## src/rtl/conf_reg_sink_if.sv

```systemverilog
// Write-beat channel from the CONF output port into the register sink.
// Handshake: a beat {c_addr, c_data} transfers on a rising clock edge where
// c_valid && c_ready are both high; while c_valid is high and c_ready is low
// the master holds c_addr/c_data stable, and c_ready never depends on c_valid.
interface conf_reg_sink_if #(
    parameter int c_addr_WIDTH = 8,
    parameter int c_data_WIDTH = 32
);
    logic                    c_valid;
    logic [c_addr_WIDTH-1:0] c_addr;
    logic [c_data_WIDTH-1:0] c_data;
    logic                    c_ready;

    modport master (output c_valid, output c_addr, output c_data, input c_ready);
    modport slave  (input c_valid, input c_addr, input c_data, output c_ready);
endinterface

```

## src/rtl/conf_reg_sink.sv

```systemverilog
// Configuration register sink: buffers (addr, data) write beats in a small
// FIFO and commits them in order into a register bank with combinational
// readback. Out-of-range beats are dropped and counted.
module conf_reg_sink #(
    parameter int c_addr_WIDTH = 8,
    parameter int c_data_WIDTH = 32,
    parameter int NUM_REGS     = 16,
    parameter int FIFO_DEPTH   = 4
) (
    input  logic                          clk,
    input  logic                          rst_n,
    conf_reg_sink_if.slave                conf,
    input  logic                          stall,
    input  logic                          err_clr,
    input  logic [c_addr_WIDTH-1:0]       rd_addr,
    output logic [c_data_WIDTH-1:0]       rd_data,
    output logic                          wr_pulse,
    output logic [c_addr_WIDTH-1:0]       wr_idx,
    output logic                          err_sticky,
    output logic [7:0]                    err_cnt,
    output logic [$clog2(FIFO_DEPTH):0]   fifo_level
);
    localparam int PTR_W  = $clog2(FIFO_DEPTH);
    localparam int LVL_W  = PTR_W + 1;
    localparam int RIDX_W = (NUM_REGS > 1) ? $clog2(NUM_REGS) : 1;
    localparam logic [LVL_W-1:0] DEPTH_LVL = LVL_W'(FIFO_DEPTH);

    logic [c_addr_WIDTH-1:0] fifo_addr_q [FIFO_DEPTH];
    logic [c_data_WIDTH-1:0] fifo_data_q [FIFO_DEPTH];
    logic [c_data_WIDTH-1:0] regs_q      [NUM_REGS];
    logic [PTR_W-1:0]        wr_ptr_q, rd_ptr_q;
    logic [LVL_W-1:0]        level_q, level_d;
    logic                    wr_pulse_q;
    logic [c_addr_WIDTH-1:0] wr_idx_q;
    logic                    err_sticky_q;
    logic [7:0]              err_cnt_q;

    logic                    push, pop, head_legal;
    logic [c_addr_WIDTH-1:0] head_addr;
    logic [c_data_WIDTH-1:0] head_data;

    // Handshake and commit decode; ready comes from registered occupancy only
    always_comb begin
        conf.c_ready = rst_n && (level_q < DEPTH_LVL);
        push         = conf.c_valid && conf.c_ready;
        pop          = (level_q != '0) && !stall;
        head_addr    = fifo_addr_q[rd_ptr_q];
        head_data    = fifo_data_q[rd_ptr_q];
        head_legal   = int'(head_addr) < NUM_REGS;
        level_d      = level_q;
        case ({push, pop})
            2'b10:   level_d = level_q + 1'b1;
            2'b01:   level_d = level_q - 1'b1;
            default: level_d = level_q;
        endcase
    end

    // FIFO storage; contents are only meaningful behind the pointers
    always_ff @(posedge clk) begin
        if (push) begin
            fifo_addr_q[wr_ptr_q] <= conf.c_addr;
            fifo_data_q[wr_ptr_q] <= conf.c_data;
        end
    end

    // FIFO pointers and occupancy; pointers wrap naturally at the power-of-2 depth
    always_ff @(posedge clk or negedge rst_n) begin
        if (!rst_n) begin
            wr_ptr_q <= '0;
            rd_ptr_q <= '0;
            level_q  <= '0;
        end else begin
            if (push) wr_ptr_q <= wr_ptr_q + 1'b1;
            if (pop)  rd_ptr_q <= rd_ptr_q + 1'b1;
            level_q <= level_d;
        end
    end

    // Register bank: legal head entries are written when popped
    always_ff @(posedge clk or negedge rst_n) begin
        if (!rst_n) begin
            for (int i = 0; i < NUM_REGS; i++) regs_q[i] <= '0;
        end else if (pop && head_legal) begin
            regs_q[head_addr[RIDX_W-1:0]] <= head_data;
        end
    end

    // Commit reporting and error bookkeeping; clear beats a same-cycle error
    always_ff @(posedge clk or negedge rst_n) begin
        if (!rst_n) begin
            wr_pulse_q   <= 1'b0;
            wr_idx_q     <= '0;
            err_sticky_q <= 1'b0;
            err_cnt_q    <= '0;
        end else begin
            wr_pulse_q <= pop && head_legal;
            if (pop && head_legal) wr_idx_q <= head_addr;
            if (err_clr) begin
                err_sticky_q <= 1'b0;
                err_cnt_q    <= '0;
            end else if (pop && !head_legal) begin
                err_sticky_q <= 1'b1;
                if (err_cnt_q != 8'hFF) err_cnt_q <= err_cnt_q + 8'd1;
            end
        end
    end

    // Combinational readback; out-of-range addresses read as zero
    always_comb begin
        rd_data = '0;
        if (int'(rd_addr) < NUM_REGS) rd_data = regs_q[rd_addr[RIDX_W-1:0]];
    end

    assign wr_pulse   = wr_pulse_q;
    assign wr_idx     = wr_idx_q;
    assign err_sticky = err_sticky_q;
    assign err_cnt    = err_cnt_q;
    assign fifo_level = level_q;
endmodule

```

## src/flat_wrapper.sv

```systemverilog
// flat-port wrapper written by rule: the top's interface ports become plain ports
module conf_reg_sink_flat 
#(
    parameter int c_addr_WIDTH = 8,
    parameter int c_data_WIDTH = 32,
    parameter int NUM_REGS     = 16,
    parameter int FIFO_DEPTH   = 4
)
  (clk, rst_n, stall, err_clr, rd_addr, rd_data, wr_pulse, wr_idx, err_sticky, err_cnt, fifo_level, conf_c_valid, conf_c_addr, conf_c_data, conf_c_ready);
  conf_reg_sink_if #(.c_addr_WIDTH(c_addr_WIDTH), .c_data_WIDTH(c_data_WIDTH)) conf_i ();
  input  logic clk;
  input  logic rst_n;
  input  logic stall;
  input  logic err_clr;
  input  logic [c_addr_WIDTH-1:0] rd_addr;
  output logic [c_data_WIDTH-1:0] rd_data;
  output logic wr_pulse;
  output logic [c_addr_WIDTH-1:0] wr_idx;
  output logic err_sticky;
  output logic [7:0] err_cnt;
  output logic [$clog2(FIFO_DEPTH):0] fifo_level;
  input wire logic [$bits(conf_i.c_valid)-1:0] conf_c_valid;
  input wire logic [$bits(conf_i.c_addr)-1:0] conf_c_addr;
  input wire logic [$bits(conf_i.c_data)-1:0] conf_c_data;
  output wire logic [$bits(conf_i.c_ready)-1:0] conf_c_ready;
  assign conf_i.c_valid = conf_c_valid;
  assign conf_i.c_addr = conf_c_addr;
  assign conf_i.c_data = conf_c_data;
  assign conf_c_ready = conf_i.c_ready;
  conf_reg_sink #(.c_addr_WIDTH(c_addr_WIDTH), .c_data_WIDTH(c_data_WIDTH), .NUM_REGS(NUM_REGS), .FIFO_DEPTH(FIFO_DEPTH)) u_core (.clk(clk), .rst_n(rst_n), .conf(conf_i), .stall(stall), .err_clr(err_clr), .rd_addr(rd_addr), .rd_data(rd_data), .wr_pulse(wr_pulse), .wr_idx(wr_idx), .err_sticky(err_sticky), .err_cnt(err_cnt), .fifo_level(fifo_level));
endmodule
```

## config.mk

```make
export PLATFORM = asap7
export DESIGN_NAME = conf_reg_sink_flat
export DESIGN_NICKNAME = d
export VERILOG_FILES = /design/src/rtl/conf_reg_sink_if.sv /design/src/rtl/conf_reg_sink.sv /design/src/flat_wrapper.sv
export SDC_FILE = /design/constraint.sdc
export NUM_CORES = 1
export LEC_CHECK = 0
export BUFFER_PORTS_ARGS = -buffer_cell BUFx2_ASAP7_75t_R
export CAP_MARGIN = 20
export CELL_PAD_IN_SITES_DETAIL_PLACEMENT = 1
export CELL_PAD_IN_SITES_GLOBAL_PLACEMENT = 2
export CORE_MARGIN = 1
export CORE_UTILIZATION = 45
export CORNER = TC
export CTS_CLUSTER_DIAMETER = 8
export DETAILED_ROUTE_END_ITERATION = 12
export GPL_TIMING_DRIVEN = 0
export PLACE_DENSITY = 0.82
export SLEW_MARGIN = 15
export SYNTH_ARGS = -nofsm -noshare
export SYNTH_HDL_FRONTEND = slang
export SYNTH_SLANG_ARGS = --single-unit
```

## constraint.sdc

```tcl
# times in ps, capacitances in fF
create_clock -name clk -period 936 [get_ports clk]
set_input_delay 93.6 -clock clk [delete_from_list [all_inputs] [get_ports clk]]
set_output_delay 93.6 -clock clk [all_outputs]
set_load 2 [all_outputs]
```

# Word-level counts from Yosys, hierarchy flattened
# Memory sizes are Yosys's and may differ from the RTL's.
# Cells that the tools add are included.
dict set report word_totals {
  ram_bits 160
  inputBits 53
  wordCells 69
  mem_count 2
  register_bits 537
  output_inout_bits 54
}
# name depth word_bits read_ports rd_clocked_by_memory_dff wr line_no
set memory_table {}
lappend memory_table {u_core.fifo_data_q 4 32 1 0 1 conf_reg_sink.sv:29} ;# logic [c_data_WIDTH-1:0] fifo_data_q [FIFO_DEPTH];
lappend memory_table {u_core.fifo_addr_q 4 8 1 0 1 conf_reg_sink.sv:28} ;# logic [c_addr_WIDTH-1:0] fifo_addr_q [FIFO_DEPTH];
dict set report classes {
  n_lt_le_gt_ge 6
  n_reduce_logical 13
  n_eq_ne 3
  n_addsub 5
  n_mux 15
  bitwise_logic 2
}
# cell count
set ops {}
lappend ops {{bitwise mux 512 bit} 1}
lappend ops {{binary-select mux 32 bit (select 4 bit)} 1}
lappend ops {{demux 32 bit (select 4 bit)} 1}
lappend ops {{2-to-1 mux 32 bit} 4}
lappend ops {{2-to-1 mux 8 bit} 3}
lappend ops {{< comparator 8 x 5 -> 1 bit (second input constant)} 2}
lappend ops {{greater-or-equal comparator 5 bit (second input constant)} 2}
lappend ops {{NOT 4 -> 5 bit} 2}
lappend ops {{adder 8 x 1 -> 8 bit (second input constant)} 1}
lappend ops {{!= test 8 bit (second input constant)} 1}
lappend ops {{logical AND 1 bit} 6}
lappend ops {{one-hot mux 3 bit (2 select lines)} 1}
lappend ops {{nonzero test 2 bit} 3}
lappend ops {{< comparator 5 x 1 -> 1 bit (second input constant)} 1}
lappend ops {{adder 2 x 1 -> 2 bit (second input constant)} 2}
lappend ops {{2-to-1 mux 1 bit} 4}
lappend ops {{adder 3 x 1 -> 3 bit (second input constant)} 1}
lappend ops {{< comparator 3 bit (second input constant)} 1}
lappend ops {{nonzero test 3 bit} 1}
lappend ops {{subtractor 3 x 1 -> 3 bit (second input constant)} 1}
lappend ops {{== test 2 x 1 -> 1 bit (second input constant)} 1}
lappend ops {{== test 2 bit (second input constant)} 1}
lappend ops {{logical NOT 1 bit} 2}
lappend ops {{AND reduction 2 bit} 1}

# Logic depth before layout (Yosys ltp)
# Gate-level depths: netlist of the first run.
# An unclocked memory read counts as a cell.
dict set report depth {
  word_depth 7
  mapped_depth 10
  ltp_nobuf 6
}

# Worst setup path before layout of the first run
# Ideal clock, no wire load.
dict set report synth_timing {
  path_type {input port to output port}
  start {input rd_addr[0]}
  end {output rd_data[20]}
  required_ps 842.4
  path_stages 8
  slack_ps 533.6
  t_arrival_ps 308.8
  path_buffers 3
  cell_sequence {BUFx2 BUFx2 BUFx2 NAND2x1 OA211x2 OR3x1 AND3x1 OA21x2}
}
dict set report synth_between {
  elab_chain_len 5
  word_cells_on_any_way 6
  cone_classes {order compare (1); mux (4); bitwise (1)}
}
# item line_no
set synth_lines {}
lappend synth_lines {{start, declared} flat_wrapper.sv:15} ;# input logic [c_addr_WIDTH-1:0] rd_addr;
lappend synth_lines {{NOT 4 -> 5 bit (implied by the code)} conf_reg_sink.sv:111} ;# if (int'(rd_addr) < NUM_REGS) rd_data = regs_q[rd_addr[RIDX_W-1:0]];
lappend synth_lines {{binary-select mux 32 bit (select 4 bit)} conf_reg_sink.sv:111}
lappend synth_lines {{2-to-1 mux 32 bit (implied by the code) (2 in a row)} conf_reg_sink.sv:111}
lappend synth_lines {{2-to-1 mux 32 bit (*)} conf_reg_sink.sv:111}
lappend synth_lines {{end, declared} flat_wrapper.sv:16} ;# output logic [c_data_WIDTH-1:0] rd_data;
# Mark *: on every way between the ends. The rest lies on a longest branch, timed or not. The select of a mux whose other input is x is not followed.

# Worst setup path after layout of the first run
dict set report layout_timing {
  start {input rd_addr[0]}
  end {output rd_data[6]}
}
# The elaborated chain is that of the path after synthesis.

==> flow_summary.json, run 1 <==
{
  "hpwl_um": 13950,
  "track_usage_pct": 16.13,
  "first_global_vias": 37250,
  "grt_overflow_total": 0,
  "grt_pass1_wl_um": 25740,
  "yosysWarnings": 1,
  "wl_um": 18690,
  "wirelength_m2_um": 6835,
  "rows": 128,
  "cts_hold_buf": 36,
  "cts_buffers": 60,
  "crit_chain": "BUFx2 -> BUFx2 -> BUFx2 -> NAND2x1 -> OA211x2 -> OR3x1 -> AND3x1 -> OA21x2 -> BUFx2",
  "synth.most_common_cell": "DFFASRHQNx1",
  "cts_max_path_buffers": 3,
  "viasPerCell": 8.758,
  "cts_tree": "built",
  "ant_nets": 0,
  "post-cts-setup-buffers": 0,
  "ir_drop_mv": 3.644,
  "arrival_ps": 429,
  "layout_min_cycle_time_ps": 522.7,
  "seq_area_frac_synth_pct": 45.95,
  "num-nets-final": 4719,
  "port_buffers": 104,
  "h-tree-depth": 2,
  "vias": 44110,
  "worstSetupPathType": "input port to output port",
  "hold_path_class": "input port to flop",
  "critPathCaptureType": "output port",
  "cap_violations": 0,
  "die_height_um": 36.79,
  "leakage_uw": 0.4597,
  "drt-initial-drc-count": 1081,
  "synthTopCellsByArea": "DFFASRHQNx1, DFFHQNx1, AOI21x1",
  "rsz0062_at_grt": "false",
  "min_period_over_period_pct": 55.84,
  "drive_gt1_share_pct": 27.52,
  "cp_slowest_cell": "BUFx2",
  "syn_to_final_growth_pct": 14.01,
  "crit_path_max_fanout": 10,
  "synth_top_area_share_pct": 37.38,
  "syn_area_um2": 544.6,
  "grt_max_degree": 85,
  "synth_top_area_cell": "DFFASRHQNx1",
  "outcome": "completed",
  "drv_slew": 0,
  "async_reset_ff_share_pct": 77.04,
  "dieArea_um2": 1353,
  "tightest_slew_ps": 242.5,
  "synthFlopType": "DFFASRHQNx1",
  "syn_inst": 3919,
  "wl_m4_um": 2463,
  "numPlacedInstances": 4888,
  "avgSynthCellArea_um2": 0.1390,
  "cts_root_buf": "BUFx8",
  "setup_violations": 0,
  "clk_latency_ps": 115,
  "num_io_pins": 107,
  "maxSlewHeadroom_pct": 24.21,
  "crit_path_max_incr_delay_ps": 58,
  "fmax_ghz": 1.913,
  "worstPathRequired_ps": 842,
  "die_w_um": 36.79,
  "fin_skew_ps": 14.68,
  "synth_top_cells_by_count": "DFFASRHQNx1, INVx1, AOI21x1, NAND2x1, BUFx2",
  "place_congestion": 0.6276,
  "ys_seq_elements": 697,
  "stdcell_count": 5037,
  "numClockSinks": 697,
  "synth.distinct_cells": 33,
  "first_pass_iters": 4,
  "crit_path_start_kind": "input port",
  "m3_length_um": 9049,
  "core_um2": 1200,
  "hold_slack_ps": 9.716,
  "clk_pin_slew_ps": 17,
  "wl_per_cell_um": 3.710,
  "cts_resized": 0,
  "crit_top_cell": "BUFx2",
  "drc": 0,
  "finalHoldViolations": 0,
  "initial_core_util_pct": 45.38,
  "antenna_cells": 0,
  "power_density_nw_per_um2": 8231
}
registers in the layout, indices dropped and copies added, names as in the netlist:
signal / count
u_core.wr_ptr_q: 2
u_core.wr_idx: 8
u_core.err_cnt: 8
u_core.wr_pulse: 1
u_core.regs_q: 512
u_core.rd_ptr_q: 2
u_core.fifo_addr_q: 32
u_core.fifo_data_q: 128
u_core.err_sticky: 1
u_core.fifo_level: 3
final cells by class:
| class | instances | area (um2) |
|---|---|---|
| Tap cell | 321 | 9.360 |
| Buffer | 404 | 31.39 |
| Inverter | 414 | 18.17 |
| Multi-Input combinational cell | 2403 | 244.8 |
| Sequential cell | 697 | 250.2 |
| Timing Repair Buffer | 149 | 13.88 |
| Clock buffer | 72 | 20.73 |
| Tie cell | 537 | 23.49 |
| Clock inverter | 40 | 8.894 |
| Fill cell | 8157 | 579.1 |
worst paths after layout:
kind,start,endpoint,slack [ps],cells after the start
min,conf_c_data[1],u_core.fifo_data_q[3][1],10,2
max,rd_addr[0],rd_data[6],413,9
min in group asynchronous,rst_n,u_core.wr_ptr_q[1],24,4
max reg2reg,u_core.rd_ptr_q[0],u_core.regs_q[378],512,8
max in group asynchronous,rst_n,u_core.regs_q[408],657,7
min reg2reg,u_core.regs_q[37],u_core.regs_q[37],57,1
through the flow:
stage                     total power, uW  setup WS [ps]  area [um2]  setup TNS (ps)  utilization (%)
after floorplan                      3504          533.6       568.1               0                -
after global placement               4137         -698.2       585.0         -226832            48.75
after detailed placement             4145          420.7       588.6               0            49.05
after CTS                            5061          419.6       620.8               0            51.74
after global routing                 5224          410.9       620.9               0            51.74
final                                5111          413.3       620.9               0            51.74
where the power goes:
group	internal [uW]	switching, uW
Clock	504	427
Combinational	834	1580
Sequential	1490	275
cells by family after synthesis:
kind of cell              Yosys count  share of synthesized area, %
and+or+nand+nor                  1255                         21.66
AOI/OAI and AO/OA                1141                         23.08
buffers and inverters             818                         9.100
DFF                               697                         45.95
xor gates and xnor gates            7                        0.2061
other                               1                      0.008031
per-layer routing:
metal	part of all wire (%)	GRT usage [%]
M2	37	38.72
M3	48	32.73
M4	13	5.400
M5	1.8	2.044
M6	0.016	0
M7	0.016	0
worst max-delay path, delay by kind of cell:
kind	cells	cell delay, ps
compound gates	2	71
simple gates	3	87
buf+inv	4	157
placed cells by master, fill, tap and decap left out, types with 15 or more instances in the layout:
cell	count
OR4x1	232
OA21x2	298
INVx1	411
DFFASRHQNx1	537
AND4x1	294
AO21x1	190
BUFx2	453
AND2x2	15
NAND2x1	329
OR3x1	139
AOI21x1	329
AND3x1	106
OA211x2	292
BUFx16f	56
TIEHIx1	537
BUFx3	84
NOR2x1	129
DFFHQNx1	160
Note: power is estimated with default switching activity, not from simulation.
==> run 2: changes to the inputs <==
--- a/config.mk
+++ b/config.mk
@@ -5,17 +5,18 @@
 export SDC_FILE = /design/constraint.sdc
 export NUM_CORES = 1
 export LEC_CHECK = 0
+export ABC_AREA = 1
 export BUFFER_PORTS_ARGS = -buffer_cell BUFx2_ASAP7_75t_R
 export CAP_MARGIN = 20
 export CELL_PAD_IN_SITES_DETAIL_PLACEMENT = 1
 export CELL_PAD_IN_SITES_GLOBAL_PLACEMENT = 2
 export CORE_MARGIN = 1
-export CORE_UTILIZATION = 45
+export CORE_UTILIZATION = 44
 export CORNER = TC
 export CTS_CLUSTER_DIAMETER = 8
 export DETAILED_ROUTE_END_ITERATION = 12
 export GPL_TIMING_DRIVEN = 0
-export PLACE_DENSITY = 0.82
+export PLACE_DENSITY = 0.8
 export SLEW_MARGIN = 15
 export SYNTH_ARGS = -nofsm -noshare
 export SYNTH_HDL_FRONTEND = slang
==> constraint.sdc (replaced) <==
# times in ps, capacitances in fF
create_clock -name clk -period 540 [get_ports clk]
set_input_delay 54 -clock clk [delete_from_list [all_inputs] [get_ports clk]]
set_output_delay 54 -clock clk [all_outputs]
set_load 2 [all_outputs]
==> run 2 against run 1 <==
  * Non-clock buffer count rose by 135
  * Synthesized cell count rose by 17%
  * Count of clock-buffer cells in the layout rose by 13
  * Sequential cell count did not move
  * Area after synthesis rose by 18%
  * Largest power group unchanged
  * Clock power rose by 99%
  * Power rose by 110%
  * Critical path depth rose by 1
  * Sequential share of layout area fell by 6.3 points
  * Hold slack got worse by 1.1 ps
  * First-iteration DRC count fell by 41%
  * Sequential power rose by 52%
==> flow_summary.json, run 2 <==
{
  "outcome": "completed",
  "pre_cts_ws_ps": 110.1,
  "clk_latency_ps": 110,
  "synth_top_area_share_pct": 31.61,
  "maxSlewHeadroom_pct": 29.20,
  "wl_per_cell_um": 3.558,
  "synth.distinct_cells": 33,
  "syn_inst": 4576,
  "place_congestion": 0.6056,
  "hold_depth": 4,
  "layout_min_cycle_time_ps": 445.5,
  "cts_resized": 0,
  "synth_top_area_cell": "DFFASRHQNx1",
  "min_period_over_period_pct": 82.49,
  "seq_area_frac_synth_pct": 38.86,
  "grt_pass1_wl_um": 28880,
  "ys_seq_elements": 697,
  "numClockSinks": 697,
  "wl_m4_um": 1969,
  "hpwl_um": 15140,
  "largest_register_ffs": 512,
  "drv_slew": 0,
  "setup_ws_ps": 94.54,
  "viasPerCell": 8.072,
  "fin_skew_ps": 14.54,
  "leakage_uw": 0.5488,
  "cts_buffers": 71,
  "vias": 47280,
  "grt_max_degree": 69,
  "p_total_uw": 10580,
  "fmax_ghz": 2.245,
  "syn_to_final_growth_pct": 14.29,
  "worstPathRequired_ps": 621,
  "cts_tree": "built",
  "m3_length_um": 10580,
  "h-tree-depth": 3,
  "synth.most_common_cell": "OAI21x1",
  "power_density_nw_per_um2": 14370,
  "placed_area_um2": 689.3,
  "rows": 141,
  "async_reset_ff_share_pct": 77.04,
  "arrival_ps": 526,
  "cts_root_buf": "BUFx8",
  "rsz0062_at_grt": "false",
  "wirelength_m2_um": 7857,
  "top_regs": "u_core.regs_q (512), u_core.fifo_data_q (128), u_core.fifo_addr_q (32)",
  "die_height_um": 40.26,
  "hold_path_class": "input port to flop",
  "crit_path_start_kind": "flop",
  "final_cell_area_um2": 736.0,
  "setup_violations": 0,
  "synthTopCellsByArea": "DFFASRHQNx1, NAND3x1, OAI21x1",
  "clk_pin_slew_ps": 16,
  "synth_top_cells_by_count": "OAI21x1, OA21x2, INVx1, DFFASRHQNx1, NAND3x1",
  "num-nets-final": 5500,
  "dieArea_um2": 1621,
  "tightest_slew_ps": 226.6,
  "drt-initial-drc-count": 638,
  "setup-tns-final_ps": 0,
  "drive_gt1_share_pct": 27.56,
  "wl_um": 20840,
  "port_buffers": 104,
  "final_cell_mix": "OAI21x1, OA21x2, INVx1, DFFASRHQNx1, TIEHIx1",
  "critPathCaptureType": "flop",
  "cap_violations": 0,
  "yosysWarnings": 1,
  "final_core_util_pct": 50.64,
  "synthFlopType": "DFFASRHQNx1",
  "routed.top_layer": "M6",
  "first_global_vias": 41640,
  "initial_core_util_pct": 44.31,
  "syn_area_um2": 644.0,
  "grt_overflow_total": 0,
  "num_io_pins": 107,
  "track_usage_pct": 15.23,
  "finalHoldViolations": 0,
  "core_um2": 1453,
  "layout_commonest_cell": "OAI21x1",
  "cts_max_path_buffers": 3,
  "avgSynthCellArea_um2": 0.1407,
  "ant_nets": 0,
  "antenna_cells": 0,
  "die_w_um": 40.26,
  "crit_path_max_fanout": 10,
  "fillerInstances": 9629,
  "first_pass_iters": 4,
  "drc": 0,
  "registers.top_by_ff_count": "u_core.regs_q",
  "ir_drop_mv": 6.371,
  "worstSetupPathType": "flop to flop",
  "r2r_cells": 10
}
-- run 2: area by class of cell --
class,count,area (um2),share of cell area (%)
multi-input combinational,2891,325.1,44.18
sequential,697,250.2,34.00
inverter,561,24.65,3.350
buffer,426,43.89,5.963
tap,353,10.29,1.399
clock inverter,45,10.72,1.456
timing repair buffer,262,22.48,3.055
tie,537,23.49,3.191
clock buffer,85,25.11,3.411
-- run 2: what timing repair did --
action / in CTS / in global routing
hold endpoints to repair: 298 / 0
setup buffers: 0 / 0
hold buffers: 149 / 0
setup endpoints to repair: 0 / 0
-- run 2: routing by layer --
metal,global-route usage [%],vias up
M4,3.536,277
M3,32.57,2642
M7,0,-
M2,35.60,28240
M1,-,16110
M6,0,0
M5,2.417,8
-- run 2: path summary, 6_finish.rpt --
check                                    from                   endpoint  slack, ps
max in group asynchronous               rst_n         u_core.regs_q[278]        191
min in group asynchronous               rst_n          u_core.err_cnt[1]         12
max                        u_core.rd_ptr_q[0]           u_core.regs_q[6]         95
min                           conf_c_data[21]  u_core.fifo_data_q[1][21]          9
min reg2reg                  u_core.wr_idx[7]           u_core.wr_idx[7]         60
max reg2reg                u_core.rd_ptr_q[0]           u_core.regs_q[6]         95
-- run 2: kinds of logic (layout without fill, tap and decap cells) --
family,after synthesis,after routing,synth area share (%)
simple gates,1313,1313,24.64
compound gates,1572,1572,25.70
buf+inv,987,1379,10.64
flops,697,697,38.86
other cells,1,537,0.006792
xor+xnor,6,6,0.1494
-- run 2: stage by stage --
| stage | hold WS (ps) | cells |
|---|---|---|
| after floorplan | 32.84 | 5112 |
| after global placement | 59.96 | 5569 |
| after detailed placement | 56.85 | 5578 |
| after CTS | 0.3416 | 5857 |
| after global routing | 1.646 | 5857 |
| final | 8.606 | 5857 |
-- run 2: power breakdown --
group          switching, uW  internal (uW)
logic                   4260           1780
registers                279           2410
clock network            798           1050
total                   5330           5240
-- run 2: worst max-delay path, cell delays in order, from the launching register on --
cell and delay [ps]:
DFFASRHQNx1 85, INVx2 22, BUFx6f 26, OAI21x1 15, AOI21x1 15, NOR2x1 38, NAND2x1 35, BUFx2 53
BUFx2 65, OAI21x1 21, NAND2x1 17
==> run 3: changes to the inputs <==
--- a/config.mk
+++ b/config.mk
@@ -5,18 +5,18 @@
 export SDC_FILE = /design/constraint.sdc
 export NUM_CORES = 1
 export LEC_CHECK = 0
-export ABC_AREA = 1
+export ABC_AREA = 0
 export BUFFER_PORTS_ARGS = -buffer_cell BUFx2_ASAP7_75t_R
 export CAP_MARGIN = 20
 export CELL_PAD_IN_SITES_DETAIL_PLACEMENT = 1
 export CELL_PAD_IN_SITES_GLOBAL_PLACEMENT = 2
 export CORE_MARGIN = 1
-export CORE_UTILIZATION = 44
+export CORE_UTILIZATION = 39
 export CORNER = TC
 export CTS_CLUSTER_DIAMETER = 8
 export DETAILED_ROUTE_END_ITERATION = 12
 export GPL_TIMING_DRIVEN = 0
-export PLACE_DENSITY = 0.8
+export PLACE_DENSITY = 0.75
 export SLEW_MARGIN = 15
 export SYNTH_ARGS = -nofsm -noshare
 export SYNTH_HDL_FRONTEND = slang
==> constraint.sdc (replaced) <==
# times in ps, capacitances in fF
create_clock -name clk -period 380 [get_ports clk]
set_input_delay 38 -clock clk [delete_from_list [all_inputs] [get_ports clk]]
set_output_delay 38 -clock clk [all_outputs]
set_load 2 [all_outputs]
==> run 3 against run 2 <==
  * Via count down 3.6%
  * The flow now finishes with violations (negative setup slack)
  * Largest power group unchanged
  * Non-clock buffer count up 118
  * Critical path type is now input port to flop
  * Count of clock-buffer cells in the layout up 1
  * Critical endpoint is now u_core.fifo_addr_q[1][3]
==> flow_summary.json, run 3 (synthesized netlist as in run 1, its figures left out) <==
{
  "outcome": "finished, violations left",
  "violations": "negative setup slack",
  "drc": 0,
  "top_regs": "u_core.regs_q (512), u_core.fifo_data_q (128), u_core.fifo_addr_q (32)",
  "p_total_uw": 13580,
  "arrival_ps": 515,
  "rows": 138,
  "layout_min_cycle_time_ps": 429.1,
  "critPathCaptureType": "flop",
  "cts_root_buf": "BUFx8",
  "numClockSinks": 697,
  "setup-tns-final_ps": -4547,
  "power_density_nw_per_um2": 20670,
  "cp_slowest_cell": "AND3x1",
  "num-nets-final": 4978,
  "ant_nets": 0,
  "final_cell_mix": "DFFASRHQNx1, TIEHIx1, BUFx2, INVx1",
  "die_height_um": 39.37,
  "crit_path_max_fanout": 83,
  "cts_tree": "built",
  "clk_latency_ps": 106,
  "crit_path_max_incr_delay_ps": 50,
  "vias": 45600,
  "viasPerCell": 8.567,
  "num_io_pins": 107,
  "setup_ws_ps": -49.12,
  "fin_skew_ps": 12.42,
  "hold_path_class": "input port to flop",
  "cts_buffers": 66,
  "clk_pin_slew_ps": 15,
  "setup_violations": 331,
  "syn_to_final_growth_pct": 20.66,
  "place_congestion": 0.6240,
  "cts_max_path_buffers": 3,
  "first_global_vias": 38170,
  "worstPathRequired_ps": 466,
  "timing.rr.start": "u_core.rd_ptr_q[0]",
  "wl_per_cell_um": 3.727,
  "track_usage_pct": 14.55,
  "grt_overflow_total": 0,
  "min_to": "u_core.fifo_data_q[0][13]",
  "grt_pass1_wl_um": 26740,
  "pre_cts_ws_ps": -103.8,
  "drv_slew": 0,
  "min_period_over_period_pct": 112.9,
  "initial_core_util_pct": 39.17,
  "drive_gt1_share_pct": 32.58,
  "antenna_cells": 0,
  "fmax_ghz": 2.330,
  "die_w_um": 39.37,
  "maxSlewHeadroom_pct": 22.76,
  "r2r_cells": 10,
  "core_um2": 1390,
  "seq_area_um2": 250.2,
  "hpwl_um": 14430,
  "hold_depth": 5,
  "ir_drop_mv": 7.534,
  "reg2reg_setup_slack_ps": -17,
  "crit_path_start_kind": "input port",
  "h-tree-depth": 3,
  "hold_slack_ps": 10.50,
  "grt_max_degree": 84,
  "largest_register_ffs": 512,
  "crit_top_cell": "BUFx2",
  "crit_chain": "BUFx2 -> BUFx8 -> BUFx24 -> BUFx2 -> BUFx24 -> AND3x1 -> BUFx2 -> AND2x2 -> NAND2x1 -> BUFx4f -> NOR2x1 -> BUFx2 -> AOI21x1 -> BUFx2",
  "hp-start": "conf_c_data[13]",
  "drt-initial-drc-count": 1010,
  "rsz0062_at_grt": "true",
  "worstSetupPathType": "input port to flop",
  "registers.top_by_ff_count": "u_core.regs_q",
  "dieArea_um2": 1550,
  "wl_um": 19840,
  "cap_violations": 0,
  "multiInputGateArea_um2": 246.6,
  "port_buffers": 104,
  "tightest_slew_ps": 247.2,
  "final_core_util_pct": 47.27,
  "fillerInstances": 8969,
  "reg2reg_to": "u_core.regs_q[491]",
  "first_pass_iters": 5,
  "leakage_uw": 0.5274,
  "finalHoldViolations": 0
}
-- run 3: changes by cell type in the layout (fill, tap and decap cells not counted), moves of 68 or more --
cell	before	now
AND4x1	1	292
AO21x1	327	158
AOI21x1	41	329
NOR2x1	197	129
OA21x2	578	298
NAND2x1	476	329
OR4x1	1	231
OAI21x1	624	2
INVx1	554	412
NAND2x2	93	0
OR3x1	5	139
NAND3x1	515	1
AND3x1	6	84
OA211x2	0	292
-- run 3: worst max-delay path, delay by kind of cell --
kind / cells / cell delay (ps)
and+or+nand+nor: 4 / 129
buffers and inverters: 9 / 243
AOI/OAI and AO/OA: 1 / 11
-- run 3: power breakdown --
group | leakage (uW) | total (uW) | switching, uW | internal [uW]
registers | 0.135 | 4380 | 684 | 3690
clock network | 0.0426 | 2410 | 1010 | 1400
logic | 0.350 | 6790 | 4100 | 2690
total | 0.527 | 13600 | 5790 | 7790
-- run 3: cell type report --
class                      count  area share [%]
clock buffer                  86           3.690
buffer                       400           5.993
clock inverter                33          0.9052
tie                          537           3.574
tap                          346           1.535
inverter                     414           2.769
multi-input combinational   2403           37.52
sequential                   697           38.08
timing repair buffer         406           5.935
-- run 3: stage by stage --
| step | area, um2 | cells |
|---|---|---|
| global route | 657.1 | 5322 |
| finish | 657.1 | 5322 |
| CTS | 637.9 | 5226 |
| floorplan | 568.1 | 4455 |
| global placement | 585.7 | 4905 |
| detailed placement | 589.3 | 4913 |
-- run 3: worst max path at each step --
| stage | startpoint | slack (ps) | endpoint |
|---|---|---|---|
| 2_1_floorplan | u_core.rd_ptr_q[0] | 43 | u_core.regs_q[257] |
| 3_3_place_gp | rst_n | -1210 | u_core.fifo_data_q[1][20] |
| 3_5_place_dp | rst_n | -104 | u_core.fifo_data_q[1][23] |
| 4_1_cts | u_core.regs_q[386] | -11 | rd_data[2] |
| 5_1_grt | rst_n | -31 | u_core.fifo_addr_q[1][3] |
| 6_report | rst_n | -49 | u_core.fifo_addr_q[1][3] |
-- run 3: timing repair --
item,4_1_cts,5_1_grt
gates resized for setup,151,279
hold buffers,176,0
cloned,0,27
setup buffers,19,72
pin swaps,59,62
endpoints found under the setup margin,509,627
endpoints found under the hold margin,379,0
-- run 3: routing by layer --
metal / wire [um] / GRT usage [%]
M2: 7745 / 35.40
M3: 9509 / 29.12
M5: 295 / 1.934
M6: 6 / 0
M7: 0 / 0
M4: 2280 / 4.832
